===== config.mk =====
export PLATFORM = asap7
export DESIGN_NAME = parking_keypad_entry
export DESIGN_NICKNAME = d
export VERILOG_FILES = /design/src/rtl/parking_keypad_entry.sv
export SDC_FILE = /design/constraint.sdc
export NUM_CORES = 1
export LEC_CHECK = 0
export BUFFER_PORTS_ARGS = -buffer_cell BUFx4_ASAP7_75t_R
export CORE_UTILIZATION = 53
export CORNER = TC
export DETAILED_ROUTE_END_ITERATION = 7
export HOLD_SLACK_MARGIN = 10.0
export PLACE_DENSITY = 0.77
export SLEW_MARGIN = 40
export SYNTH_ARGS = -nofsm -noshare
export SYNTH_HDL_FRONTEND = slang
export SYNTH_SLANG_ARGS = --single-unit

===== constraint.sdc =====
# times in ps, capacitances in fF
create_clock -name clk -period 330 [get_ports clk]
set_input_delay 82.5 -clock clk [delete_from_list [all_inputs] [get_ports clk]]
set_output_delay 82.5 -clock clk [all_outputs]
set_load 2 [all_outputs]

===== src/rtl/parking_keypad_entry.sv =====
// Keypad front-end: synchronizes and debounces raw key presses, assembles up to
// two decimal digits into a binary password and strobes it out on ENTER.
module parking_keypad_entry #(
    parameter int DEBOUNCE_CYCLES = 4,
    parameter int TIMEOUT_CYCLES  = 2000
) (
    input  logic       clk,
    input  logic       rst,
    input  logic       key_valid,
    input  logic [3:0] key_code,
    output logic [7:0] psswrd_atmpt,
    output logic       try_psswrd,
    output logic [1:0] digit_count,
    output logic       entry_error,
    output logic       busy,
    output logic [1:0] dbg_key_state_o
);
    localparam int CW = $clog2(DEBOUNCE_CYCLES + 1);
    localparam int TW = $clog2(TIMEOUT_CYCLES + 1);

    typedef enum logic [1:0] {
        K_WAIT_RELEASE = 2'd0,
        K_RELEASED     = 2'd1,
        K_WAIT_PRESS   = 2'd2,
        K_PRESSED      = 2'd3
    } key_state_t;

    typedef enum logic [1:0] {
        E_IDLE = 2'd0,
        E_D1   = 2'd1,
        E_D2   = 2'd2
    } entry_state_t;

    logic         ks_meta_q, ks_q;
    key_state_t   key_q, key_d;
    logic [CW-1:0] dcnt_q, dcnt_d;
    logic         press_evt;
    logic         evt_q;
    logic [3:0]   code_q;

    entry_state_t ent_q, ent_d;
    logic [7:0]   acc_q, acc_d;
    logic [TW-1:0] tmo_q, tmo_d;
    logic [7:0]   pw_q, pw_d;
    logic         try_q, try_d;
    logic         err_q, err_d;

    always_ff @(posedge clk) begin
        if (rst) begin
            ks_meta_q <= 1'b0;
            ks_q      <= 1'b0;
            key_q     <= K_WAIT_RELEASE;
            dcnt_q    <= '0;
            evt_q     <= 1'b0;
            code_q    <= 4'd0;
            ent_q     <= E_IDLE;
            acc_q     <= 8'd0;
            tmo_q     <= '0;
            pw_q      <= 8'd0;
            try_q     <= 1'b0;
            err_q     <= 1'b0;
        end else begin
            ks_meta_q <= key_valid;
            ks_q      <= ks_meta_q;
            key_q     <= key_d;
            dcnt_q    <= dcnt_d;
            evt_q     <= press_evt;
            if (press_evt) begin
                code_q <= key_code;
            end
            ent_q     <= ent_d;
            acc_q     <= acc_d;
            tmo_q     <= tmo_d;
            pw_q      <= pw_d;
            try_q     <= try_d;
            err_q     <= err_d;
        end
    end

    // Debounce: a press is only armed after a debounced release, so holding never repeats.
    always_comb begin
        key_d     = key_q;
        dcnt_d    = dcnt_q;
        press_evt = 1'b0;
        case (key_q)
            K_WAIT_RELEASE: begin
                if (ks_q) begin
                    dcnt_d = '0;
                end else if (dcnt_q == CW'(DEBOUNCE_CYCLES - 1)) begin
                    key_d  = K_RELEASED;
                    dcnt_d = '0;
                end else begin
                    dcnt_d = dcnt_q + CW'(1);
                end
            end
            K_RELEASED: begin
                if (ks_q) begin
                    key_d  = K_WAIT_PRESS;
                    dcnt_d = CW'(1);
                end
            end
            K_WAIT_PRESS: begin
                if (!ks_q) begin
                    key_d  = K_RELEASED;
                    dcnt_d = '0;
                end else if (dcnt_q == CW'(DEBOUNCE_CYCLES - 1)) begin
                    press_evt = 1'b1;
                    key_d     = K_PRESSED;
                    dcnt_d    = '0;
                end else begin
                    dcnt_d = dcnt_q + CW'(1);
                end
            end
            K_PRESSED: begin
                if (!ks_q) begin
                    key_d  = K_WAIT_RELEASE;
                    dcnt_d = CW'(1);
                end
            end
            default: begin
                key_d  = K_WAIT_RELEASE;
                dcnt_d = '0;
            end
        endcase
    end

    // Entry: a registered key event outranks a timeout landing in the same cycle.
    always_comb begin
        ent_d = ent_q;
        acc_d = acc_q;
        tmo_d = tmo_q;
        pw_d  = pw_q;
        try_d = 1'b0;
        err_d = 1'b0;
        if (evt_q) begin
            tmo_d = '0;
            if (code_q <= 4'd9) begin
                case (ent_q)
                    E_IDLE: begin
                        acc_d = {4'd0, code_q};
                        ent_d = E_D1;
                    end
                    E_D1: begin
                        acc_d = acc_q * 8'd10 + {4'd0, code_q};
                        ent_d = E_D2;
                    end
                    default: err_d = 1'b1;
                endcase
            end else if (code_q == 4'hA) begin
                acc_d = 8'd0;
                ent_d = E_IDLE;
            end else if (code_q == 4'hB) begin
                if (ent_q != E_IDLE) begin
                    pw_d  = acc_q;
                    try_d = 1'b1;
                    acc_d = 8'd0;
                    ent_d = E_IDLE;
                end else begin
                    err_d = 1'b1;
                end
            end
        end else if (ent_q != E_IDLE) begin
            if (tmo_q == TW'(TIMEOUT_CYCLES - 1)) begin
                tmo_d = '0;
                acc_d = 8'd0;
                ent_d = E_IDLE;
                err_d = 1'b1;
            end else begin
                tmo_d = tmo_q + TW'(1);
            end
        end else begin
            tmo_d = '0;
        end
    end

    assign psswrd_atmpt    = pw_q;
    assign try_psswrd      = try_q;
    assign entry_error     = err_q;
    assign digit_count     = ent_q;
    assign busy            = (ent_q != E_IDLE);
    assign dbg_key_state_o = key_q;
endmodule


==> summary.md, run 1 <==
| Metric | Value |
|---|---|
| Status | `finished clean` |
| Fillers | `338` |
| Final GP Congestion | `0.523` |
| Type of the worst setup path | `flip-flop to flip-flop` |
| CP Max Fanout | `5` |
| Initial Utilization | `55.2%` |
| Lkg Pwr | `39.4 nW` |
| Pin count of the biggest net entering global routing | `24` |
| DIE WIDTH | `9.80 um` |
| Commonest non-fill, non-tap cell in the layout | `DFFHQNx1` |
| Synth Cell Area | `32.2 sq um` |
| Largest delay share family, worst path | `XOR/XNOR gates` |
| Syn_nets | `253` |
| Commonest cells after routing, fill and taps aside | `DFFHQNx1, INVx1, BUFx4, NAND2x1, AND3x1` |
| DR iter-0 viols | `32` |
| Final WL | `479 um` |
| Clk Latency, worst-skew pair | `55 ps` |
| Required time worst endpoint | `379 ps` |
| Die ar. | `96.0 sq um` |
| Yosys reg bits | `43` |
| Reg2Reg Setup Slack | `6 ps` |
| Post-synthesis instance total | `243` |
| # hold bufs at CTS | `0` |
| Slew headroom | `66.7%` |
| Overflow after GRT | `0` |
| Yosys synthesis warning count | `1` |
| Max clock buf depth | `2` |
| First-pass GRT wire length | `818 um` |
| Pins Over Slew Limit | `0` |
| Via count | `2068` |
| Data arrival, critical path | `373 ps` |
| PD cells | `7300 nW/um^2` |
| Worst path most repeated cell | `XNOR2x2` |
| Distinct cell type count after synthesis | `28` |
| Root Buffer | `BUFx2` |
| # diodes | `0` |
| Final Hold Viols | `0` |
| Post-DP HPWL | `371 um` |
| Tmin final | `324 ps` |
| Achievable frequency | `3090 MHz` |
| Nature of the critical path endpoint | `flip-flop` |
| Number of global-route vias before repair | `1933` |
| P&R area growth vs syn | `16.1%` |
| Pre-antenna DRT Iters | `3` |
| Worst-Margin Slew | `107 ps` |
| Finished Layout Cells | `330` |
| # H-tree levels | `2` |
| Placed Cells | `321` |
| Slowest stage delay, CP | `78 ps` |
| Maximum vdd ir drop | `2650 uV` |
| CTS clock-pin slew for the worst setup and hold paths | `40 ps` |
| CTS tree | `built` |
| Cell Chain, Critical Path | `XNOR2x2 -> FAx1 -> XNOR2x2 -> XNOR2x2 -> XNOR2x2 -> XNOR2x2 -> OAI22x1 -> AND2x2` |
| CTS sink count | `43` |
| Crit-path slowest cell | `DFFHQNx1` |
| Number of antenna-violating nets in the routed design | `0` |
| RSZ-0062 raised after global routing | `no` |
| Layout Nets | `283` |
| Overall global routing resource usage | `6.43%` |
| Hold Path Class | `primary input to flip-flop` |
| Sequential area share after synthesis | `38.9%` |
| CP Buf/Inv Count | `0` |
| CTS Buf Count | `5` |
| Total Power | `273 uW` |
| Startpoint types | `flip-flop` |
| I/O Buffers | `21` |
| Max cap viols | `0` |
| DRC viols | `0` |
| Average cell area after synthesis | `0.133 sq um` |
| IO Count | `22` |
| Die H | `9.80 um` |
| WL per Instance | `1.45 um` |
| Vias per cell | `6.27` |
| Std-Cell Rows | `28` |
| Final setup viols | `0` |
| Core Area | `58.4 sq um` |
| Final period utilization | `98.2%` |
| Clock Skew | `5.61 ps` |
| Share of post-route cells with drive strength above 1 | `40.1%` |
synthesized netlist by cell type:
cell type,n,area [sq um]
OA22x2,3,0.437
AND4x1,1,0.102
XOR2x2,5,0.802
NAND2x1,20,1.75
OA211x2,16,1.87
AO21x1,3,0.262
BUFx3,1,0.0875
DFFHQNx1,43,12.5
NOR3x1,1,0.160
FAx1,3,0.612
NOR2x1,7,0.612
AND2x2,8,0.700
OR4x1,7,0.714
AND3x1,18,1.57
OAI22x1,4,0.583
OR5x1,1,0.117
INVx1,29,1.27
BUFx2,14,1.02
AOI21x1,7,0.816
OAI21x1,4,0.467
OR3x1,14,1.22
AND2x4,1,0.146
AO31x2,2,0.467
AOI211x1,1,0.175
OA21x2,6,0.612
OR2x2,10,0.875
AO221x1,1,0.146
XNOR2x2,13,2.08
kinds of logic after synthesis:
kind of cell	synth area share [%]
AND/OR/NAND/NOR	24.8
adder cells (fa/ha/maj)	1.90
XOR/XNOR	8.96
AO/OA/AOI/OAI	18.1
flip-flops	38.9
buffers and inverters	7.38
worst reg2reg max path, delay by kind of cell (launching register included):
family	cells	stage delay, ps
xor+xnor	5	179
fa+ha+maj	1	25
flops	1	78
simple gates	1	23
compound gates	1	13
final cells by class:
cell class	instances	area, sq um	share of cell area, %
clock buffer	8	1.04	2.77
inverter	29	1.27	3.39
multi-input combinational	156	17.3	46.3
sequential	43	12.5	33.5
tap	56	1.63	4.36
timing repair buffer	38	3.63	9.70
power breakdown:
part           switching [mW]  total (mW)  internal, mW
registers             0.00157       0.156         0.154
clock network          0.0509       0.107        0.0563
logic                 0.00451     0.00997       0.00543
metal layers:
metal | routed length, um | global-route usage [%] | vias up
M2 | 202 | 14.2 | 1117
M1 | - | - | 865
M3 | 229 | 12.9 | 72
M4 | 38 | 2.30 | 14
M7 | 0 | 0 | -
M6 | 0 | 0 | 0
M5 | 9 | 1.70 | 0
timing repair:
item / in CTS / in global routing
endpoints found under the hold margin: 0 / 0
setup buffers: 0 / 1
setup endpoints to repair: 0 / 1
resized for setup: 0 / 0
path summary, 6_finish.rpt:
| check | endpoint | start | depth (start not counted) |
|---|---|---|---|
| max | acc_q[6]$_SDFFE_PP0P_ | acc_q[2]$_SDFFE_PP0P_ | 8 |
| min | ks_meta_q$_SDFF_PP0_ | key_valid | 2 |
| max reg2reg | acc_q[6]$_SDFFE_PP0P_ | acc_q[2]$_SDFFE_PP0P_ | 8 |
| min reg2reg | ks_q$_SDFF_PP0_ | ks_meta_q$_SDFF_PP0_ | 1 |
flip-flops by register name, summed over array words and instances (netlist names):
name             flops
try_psswrd           1
acc_q                8
ks_q                 1
digit_count          2
entry_error          1
dbg_key_state_o      2
ks_meta_q            1
evt_q                1
dcnt_q               3
tmo_q               11
code_q               4
psswrd_atmpt         8
metrics by stage:
step           instance area, sq um  setup WS [ps]  hold WS (ps)  utilization (%)  TNS, ps
2_1_floorplan                  32.2          -21.8          48.9                -    -21.8
3_3_place_gp                   36.3           4.61          49.4             62.2        0
3_5_place_dp                   36.3           1.19          49.7             62.2        0
4_1_cts                        37.3           1.29          46.2             63.9        0
5_1_grt                        37.4          0.198          44.2             64.1        0
6_report                       37.4           5.87          47.2             64.1        0
No activity file was read; power rests on OpenSTA's default activity.
==> run 2: changes to the inputs <==
- GPL_TIMING_DRIVEN: not set -> 0
==> summary.md, run 2 (synthesized netlist as in run 1, its figures left out) <==
| Metric | Value |
|---|---|
| Commonest cells after routing, fill and taps aside | `DFFHQNx1, INVx1, BUFx4, NAND2x1, AND3x1` |
| Commonest non-fill, non-tap cell in the layout | `DFFHQNx1` |
| Initial Utilization | `55.2% (unchanged)` |
| Pin count of the biggest net entering global routing | `15 (-38%)` |
| Cell Chain, Critical Path | `XOR2x2 -> NAND2x2 -> FAx1 -> XNOR2x2 -> XNOR2x2 -> XNOR2x2 -> XNOR2x2 -> OAI22x1 -> AND2x2` |
| Nature of the critical path endpoint | `flip-flop` |
| Placed Cells | `320 (-0.31%)` |
| DR iter-0 viols | `41 (+28%)` |
| Clock Skew | `6.10 ps (+0.490 ps)` |
| Hold Path Class | `primary input to flip-flop` |
| Pre-antenna DRT Iters | `3 (unchanged)` |
| Crit. Startpoint | `acc_q[1]$_SDFFE_PP0P_` |
| Overflow after GRT | `0 (unchanged)` |
| Setup slack after layout | `-2.03 ps (-7.90 ps)` |
| Std-Cell Rows | `28 (unchanged)` |
| Final Hold Viols | `0 (unchanged)` |
| Reg with most FFs | `tmo_q` |
| CTS tree | `built` |
| Largest delay share family, worst path | `XOR/XNOR gates` |
| Max clock buf depth | `2 (unchanged)` |
| Root Buffer | `BUFx2` |
| I/O Buffers | `21 (unchanged)` |
| Share of post-route cells with drive strength above 1 | `42.6% (+2.4 points)` |
| Number of flip-flops under the largest register name | `11 (unchanged)` |
| CTS clock-pin slew for the worst setup and hold paths | `41 ps (about the same)` |
| Worst-Margin Slew | `98.3 ps (-8.34 ps)` |
| Status | `finished with violations` |
| Clk Latency, worst-skew pair | `56 ps (about the same)` |
| CP Buf/Inv Count | `0 (unchanged)` |
| Layout Nets | `291 (+2.8%)` |
| Via count | `2068 (unchanged)` |
| Crit path to | `acc_q[6]$_SDFFE_PP0P_` |
| RSZ-0062 raised after global routing | `yes` |
| Violated checks | `negative setup slack` |
| Startpoint types | `flip-flop` |
| Maximum vdd ir drop | `2260 uV (-15%)` |
| Core Area | `58.4 sq um (unchanged)` |
| Final GP Congestion | `0.544 (+4.1%)` |
| Die ar. | `96.0 sq um (unchanged)` |
| Number of global-route vias before repair | `1957 (+1.2%)` |
| Sum Neg Setup Slack | `-2.03 ps (-2.03 ps)` |
| Type of the worst setup path | `flip-flop to flip-flop` |
| Overall global routing resource usage | `6.66% (+0.23 points)` |
| Number of antenna-violating nets in the routed design | `0 (unchanged)` |
| Achievable frequency | `3010 MHz (-2.4%)` |
| # diodes | `0 (unchanged)` |
| Pins Over Slew Limit | `0 (unchanged)` |
| Lkg Pwr | `40.6 nW (+3.0%)` |
| WL per Instance | `1.45 um (-0.33%)` |
| Vias per cell | `6.12 (-2.4%)` |
| First-pass GRT wire length | `847 um (+3.5%)` |
| Reg area | `12.5 sq um (unchanged)` |
| Slew headroom | `69.3% (+2.6 points)` |
| Final setup viols | `1 (+1)` |
| Worst path most repeated cell | `XNOR2x2` |
| Crit-path slowest cell | `DFFHQNx1` |
| Multi-input gate area | `17.4 sq um (+0.67%)` |
| CTS Buf Count | `5 (unchanged)` |
| Reg2Reg Depth | `9 (+1)` |
| Die H | `9.80 um (unchanged)` |
| Final WL | `489 um (+2.1%)` |
| Finished Layout Cells | `338 (+2.4%)` |
| DRC viols | `0 (unchanged)` |
| Required time worst endpoint | `375 ps (-4 ps)` |
| Post-DP HPWL | `356 um (-4.0%)` |
| Reg2Reg Setup Slack | `-2 ps (-8 ps)` |
| Tmin final | `332 ps (+7.90 ps)` |
| Fillers | `308 (-8.9%)` |
| Slowest stage delay, CP | `70 ps (-8 ps)` |
| P&R area growth vs syn | `17.9%` |
| CP Max Fanout | `3 (-2)` |
| Data arrival, critical path | `377 ps (+4 ps)` |
| PD cells | `6600 nW/um^2 (-9.6%)` |
| DIE WIDTH | `9.80 um (unchanged)` |
| # hold bufs at CTS | `0 (unchanged)` |
| Worst path depth | `9 (+1)` |
| Reg2reg start | `acc_q[1]$_SDFFE_PP0P_` |
| Final period utilization | `101% (+2.4 points)` |
| Max cap viols | `0 (unchanged)` |
| IO Count | `22 (unchanged)` |
| Hold Path Stages | `2 (unchanged)` |
| CTS sink count | `43 (unchanged)` |
| # H-tree levels | `2 (unchanged)` |
| Worst r2r dst | `acc_q[6]$_SDFFE_PP0P_` |
-- run 2: cell types whose count changed in the layout (fill, tap and decap cells not counted), sizes merged --
cell	before	now
BUF	46	52
INV	29	31
-- run 2: where the power goes --
part | internal (mW) | switching [mW] | total, mW
clock | 0.0315 | 0.0530 | 0.0844
sequential | 0.154 | 0.00153 | 0.156
combinational | 0.00566 | 0.00475 | 0.0104
-- run 2: worst min path at each step --
stage                               from                    to  slack (ps)
finish                         key_valid  ks_meta_q$_SDFF_PP0_          47
global route                   key_valid  ks_meta_q$_SDFF_PP0_          42
CTS                            key_valid  ks_meta_q$_SDFF_PP0_          45
detailed placement  ks_meta_q$_SDFF_PP0_       ks_q$_SDFF_PP0_          50
global placement    ks_meta_q$_SDFF_PP0_       ks_q$_SDFF_PP0_          49
floorplan           ks_meta_q$_SDFF_PP0_       ks_q$_SDFF_PP0_          49
-- run 2: per-stage QoR --
step | setup WS, ps | power, mW | hold WS, ps | area, sq um | util (%)
floorplan | -21.8 | 0.170 | 48.9 | 32.2 | -
global placement | -31.9 | 0.173 | 49.4 | 36.0 | 61.7
detailed placement | -34.1 | 0.173 | 50.0 | 36.0 | 61.7
CTS | -8.78 | 0.252 | 45.3 | 37.5 | 64.2
global route | -10.9 | 0.257 | 41.6 | 38.0 | 65.1
finish | -2.03 | 0.251 | 46.8 | 38.0 | 65.1
-- run 2: routing by layer --
layer	global-route usage [%]	vias to the layer above	wire length (um)
M1	-	881	-
M2	16.3	1116	221
M3	12.4	62	231
M4	2.51	9	30
M5	1.27	0	6
M6	0	0	0
M7	0	-	0
-- run 2: cell type report --
type	instances	area share [%]
buffer	13	2.96
clock buffer	6	1.50
clock inverter	2	0.461
inverter	29	3.34
multi-input combinational	156	45.9
sequential	43	33.0
tap	56	4.30
timing repair buffer	33	8.56
-- run 2: what timing repair did --
item	4_1_cts	5_1_grt
resized for setup	5	7
setup endpoints to repair	2	3
pin swaps	5	7
setup buffers	6	6
gates cloned	0	0
==> run 3: changes to the inputs <==
- ABC_AREA: not set -> 1
- CORE_UTILIZATION: 53 -> 54
- PLACE_DENSITY: 0.77 -> 0.78
==> summary.md, run 3 <==
| Metric | Value |
|---|---|
| HP Start | `rst` |
| Overflow after GRT | `0 (unchanged)` |
| Sequential area share after synthesis | `36.2% (-2.7 points)` |
| Die ar. | `100 sq um (+4.3%)` |
| CTS sink count | `43 (unchanged)` |
| Commonest non-fill, non-tap cell in the layout | `INVx1` |
| Vias per cell | `6.01 (-1.8%)` |
| Achievable frequency | `3170 MHz (+5.2%)` |
| Worst r2r dst | `acc_q[6]$_SDFFE_PP0P_` |
| P&R area growth vs syn | `13.2%` |
| Crit-path slowest cell | `DFFHQNx2` |
| Top FF cell, synth | `DFFHQNx1` |
| Final period utilization | `95.6% (-5.0 points)` |
| Grt M4 use | `2.30% (-0.21 points)` |
| Max cap viols | `0 (unchanged)` |
| # diodes | `0 (unchanged)` |
| Reg2Reg Setup Slack | `15 ps (+17 ps)` |
| Type of the worst setup path | `flip-flop to flip-flop` |
| Startpoint types | `flip-flop` |
| Lkg Pwr | `38.4 nW (-5.3%)` |
| CTS tree | `built` |
| CP Max Fanout | `5 (+2)` |
| GR M3 Demand/Resource | `13.5% (+1.1 points)` |
| Max clock buf depth | `2 (unchanged)` |
| Hold Path Stages | `2 (unchanged)` |
| I/O Buffers | `20 (-4.8%)` |
| Reg with most FFs | `tmo_q` |
| DRC viols | `0 (unchanged)` |
| Post-DP Area | `38.4 sq um (+6.5%)` |
| Data arrival, critical path | `357 ps (-20 ps)` |
| Reg2reg start | `acc_q[1]$_SDFFE_PP0P_` |
| Ranking of synthesized cells by area | `DFFHQNx1, NAND2x1, INVx1` |
| Resize count post-CTS | `0 (-5)` |
| Reg2Reg Depth | `8 (-1)` |
| Setup slack after layout | `14.5 ps (+16.6 ps)` |
| Async SR Flop Fraction | `0% (unchanged)` |
| Hold Path End | `ks_q$_SDFF_PP0_` |
| Post-DP HPWL | `382 um (+7.4%)` |
| Hold Path Class | `primary input to flip-flop` |
| Core Area | `62.2 sq um (+6.5%)` |
| Synth top area share | `36.2% (-2.7 points)` |
| Final instance area | `39.2 sq um (+3.2%)` |
| Via count | `2140 (+3.5%)` |
| Pin count of the biggest net entering global routing | `15 (unchanged)` |
| Clk Latency, worst-skew pair | `56 ps (about the same)` |
| Count leader, synth | `INVx1` |
| IO Count | `22 (unchanged)` |
| Yosys reg bits | `43 (unchanged)` |
| Synth area leader | `DFFHQNx1` |
| Cell Chain, Critical Path | `XOR2x1 -> NAND2x1 -> FAx1 -> BUFx3 -> NAND3x2 -> NOR2x1 -> OR3x1 -> AOI21x1` |
| Number of antenna-violating nets in the routed design | `0 (unchanged)` |
| Worst-Margin Slew | `93.4 ps (-4.92 ps)` |
| Layout Nets | `307 (+5.5%)` |
| Commonest cells after routing, fill and taps aside | `INVx1, DFFHQNx1, NAND2x1, NOR2x1, BUFx4` |
| # H-tree levels | `2 (unchanged)` |
| Required time worst endpoint | `371 ps (-3 ps)` |
| Slowest stage delay, CP | `86 ps (+16 ps)` |
| Yosys synthesis warning count | `1 (unchanged)` |
| Maximum vdd ir drop | `1870 uV (-17%)` |
| Final Hold Viols | `0 (unchanged)` |
| Post-synthesis instance total | `269 (+11%)` |
| Syn_nets | `279 (+10%)` |
| Slew headroom | `70.8% (+1.5 points)` |
| Distinct cell type count after synthesis | `36 (+29%)` |
| Clock Skew | `6.27 ps (+0.174 ps)` |
| Std-Cell Rows | `29 (+3.6%)` |
| PD cells | `6440 nW/um^2 (-2.5%)` |
| First-pass GRT wire length | `855 um (+0.94%)` |
| CTS clock-pin slew for the worst setup and hold paths | `40 ps (about the same)` |
| CTS Buf Count | `5 (unchanged)` |
| Number of flip-flops under the largest register name | `11 (unchanged)` |
| Fillers | `345 (+12%)` |
| DIE WIDTH | `10.0 um (+2.1%)` |
| Status | `finished clean` |
| Nature of the critical path endpoint | `flip-flop` |
| DP Worst Slack | `-36.8 ps (-2.70 ps)` |
| Final WL | `484 um (-1.0%)` |
| Initial Utilization | `55.7% (+0.49 points)` |
| Average cell area after synthesis | `0.129 sq um (-3.0%)` |
| GR peak layer | `M2` |
| Synth Cell Area | `34.6 sq um (+7.4%)` |
| Total Power | `252 uW (+0.60%)` |
| WL per Instance | `1.36 um (-6.0%)` |
| Die H | `10.0 um (+2.1%)` |
| Synth cell count leaders | `INVx1, DFFHQNx1, NAND2x1, NOR2x1` |
| DR iter-0 viols | `33 (-20%)` |
| Reg area | `12.6 sq um (+0.12%)` |
| Final setup viols | `0 (-1)` |
| Pins Over Slew Limit | `0 (unchanged)` |
| Share of post-route cells with drive strength above 1 | `31.5% (-11 points)` |
| Routing usage on M2 | `13.9% (-2.4 points)` |
| Number of global-route vias before repair | `2105 (+7.6%)` |
| Final GP Congestion | `0.510 (-6.3%)` |
| RSZ-0062 raised after global routing | `no` |
| Multi-input gate area | `18.8 sq um (+8.0%)` |
| Overall global routing resource usage | `6.51% (-0.15 points)` |
| Tmin final | `315 ps (-16.6 ps)` |
| Pre-antenna DRT Iters | `4 (+1)` |
| Root Buffer | `BUFx2` |
run 3: cell type report:
class	count	share of cell area [%]
multi-input cells	167	48.0
flip-flops and latches	43	32.0
clock inverters	2	0.446
inverters	51	6.18
repair buffers	21	5.43
clock buffers	6	1.45
well taps	58	4.32
plain buffers	8	2.12
run 3: timing repair:
| action | in CTS | in global routing |
|---|---|---|
| endpoints found under the setup margin | 3 | 0 |
| setup buffers | 1 | 0 |
| hold buffers | 0 | 0 |
run 3: cells by family after synthesis:
group | after synthesis | share of synthesized area, %
DFF | 43 | 36.2
xor gates and xnor gates | 15 | 7.03
AOI/OAI and AO/OA | 56 | 18.2
adders and majority gates | 5 | 2.57
buffers and inverters | 59 | 9.39
and+or+nand+nor | 91 | 26.6
run 3: worst max path at each step:
| stage | start | end | slack, ps | depth (start not counted) |
|---|---|---|---|---|
| after floorplan | acc_q[1]$_SDFFE_PP0P_ | acc_q[6]$_SDFFE_PP0P_ | -10 | 7 |
| after global placement | acc_q[1]$_SDFFE_PP0P_ | acc_q[6]$_SDFFE_PP0P_ | -33 | 7 |
| after detailed placement | acc_q[1]$_SDFFE_PP0P_ | acc_q[6]$_SDFFE_PP0P_ | -37 | 7 |
| after CTS | acc_q[1]$_SDFFE_PP0P_ | acc_q[6]$_SDFFE_PP0P_ | 16 | 8 |
| after global routing | acc_q[1]$_SDFFE_PP0P_ | acc_q[6]$_SDFFE_PP0P_ | 2 | 8 |
| final | acc_q[1]$_SDFFE_PP0P_ | acc_q[6]$_SDFFE_PP0P_ | 15 | 8 |
run 3: stage by stage:
stage / hold WS [ps] / utilization [%] / setup TNS, ps / std cells
3_5_place_dp: 49.7 / 61.7 / -67.0 / 347
4_1_cts: 28.3 / 63.1 / 0 / 356
5_1_grt: 24.2 / 63.1 / 0 / 356
3_3_place_gp: 48.5 / 61.7 / -60.0 / 347
2_1_floorplan: 48.0 / - / -13.0 / 269
6_report: 29.1 / 63.1 / 0 / 356
run 3: where the power goes:
| group | internal (mW) | switching [mW] | leakage, nW |
|---|---|---|---|
| Combinational | 0.00621 | 0.00570 | 28.1 |
| Clock | 0.0314 | 0.0529 | 0.853 |
| Sequential | 0.155 | 0.00132 | 9.48 |
| Total | 0.192 | 0.0599 | 38.4 |
run 3: critical path, delay by kind of cell (launching register included):
family | cells | cell delay (ps)
buffers and inverters | 1 | 27
flip-flops | 1 | 86
XOR/XNOR | 1 | 39
AO/OA/AOI/OAI | 1 | 12
adder cells (fa/ha/maj) | 1 | 42
AND/OR/NAND/NOR | 4 | 92
run 3: metal layers:
| layer | share of wire, % | wire (um) |
|---|---|---|
| M4 | 6.4 | 31 |
| M7 | 0 | 0 |
| M5 | 2.9 | 14 |
| M6 | 0 | 0 |
| M3 | 51 | 246 |
| M2 | 39 | 191 |
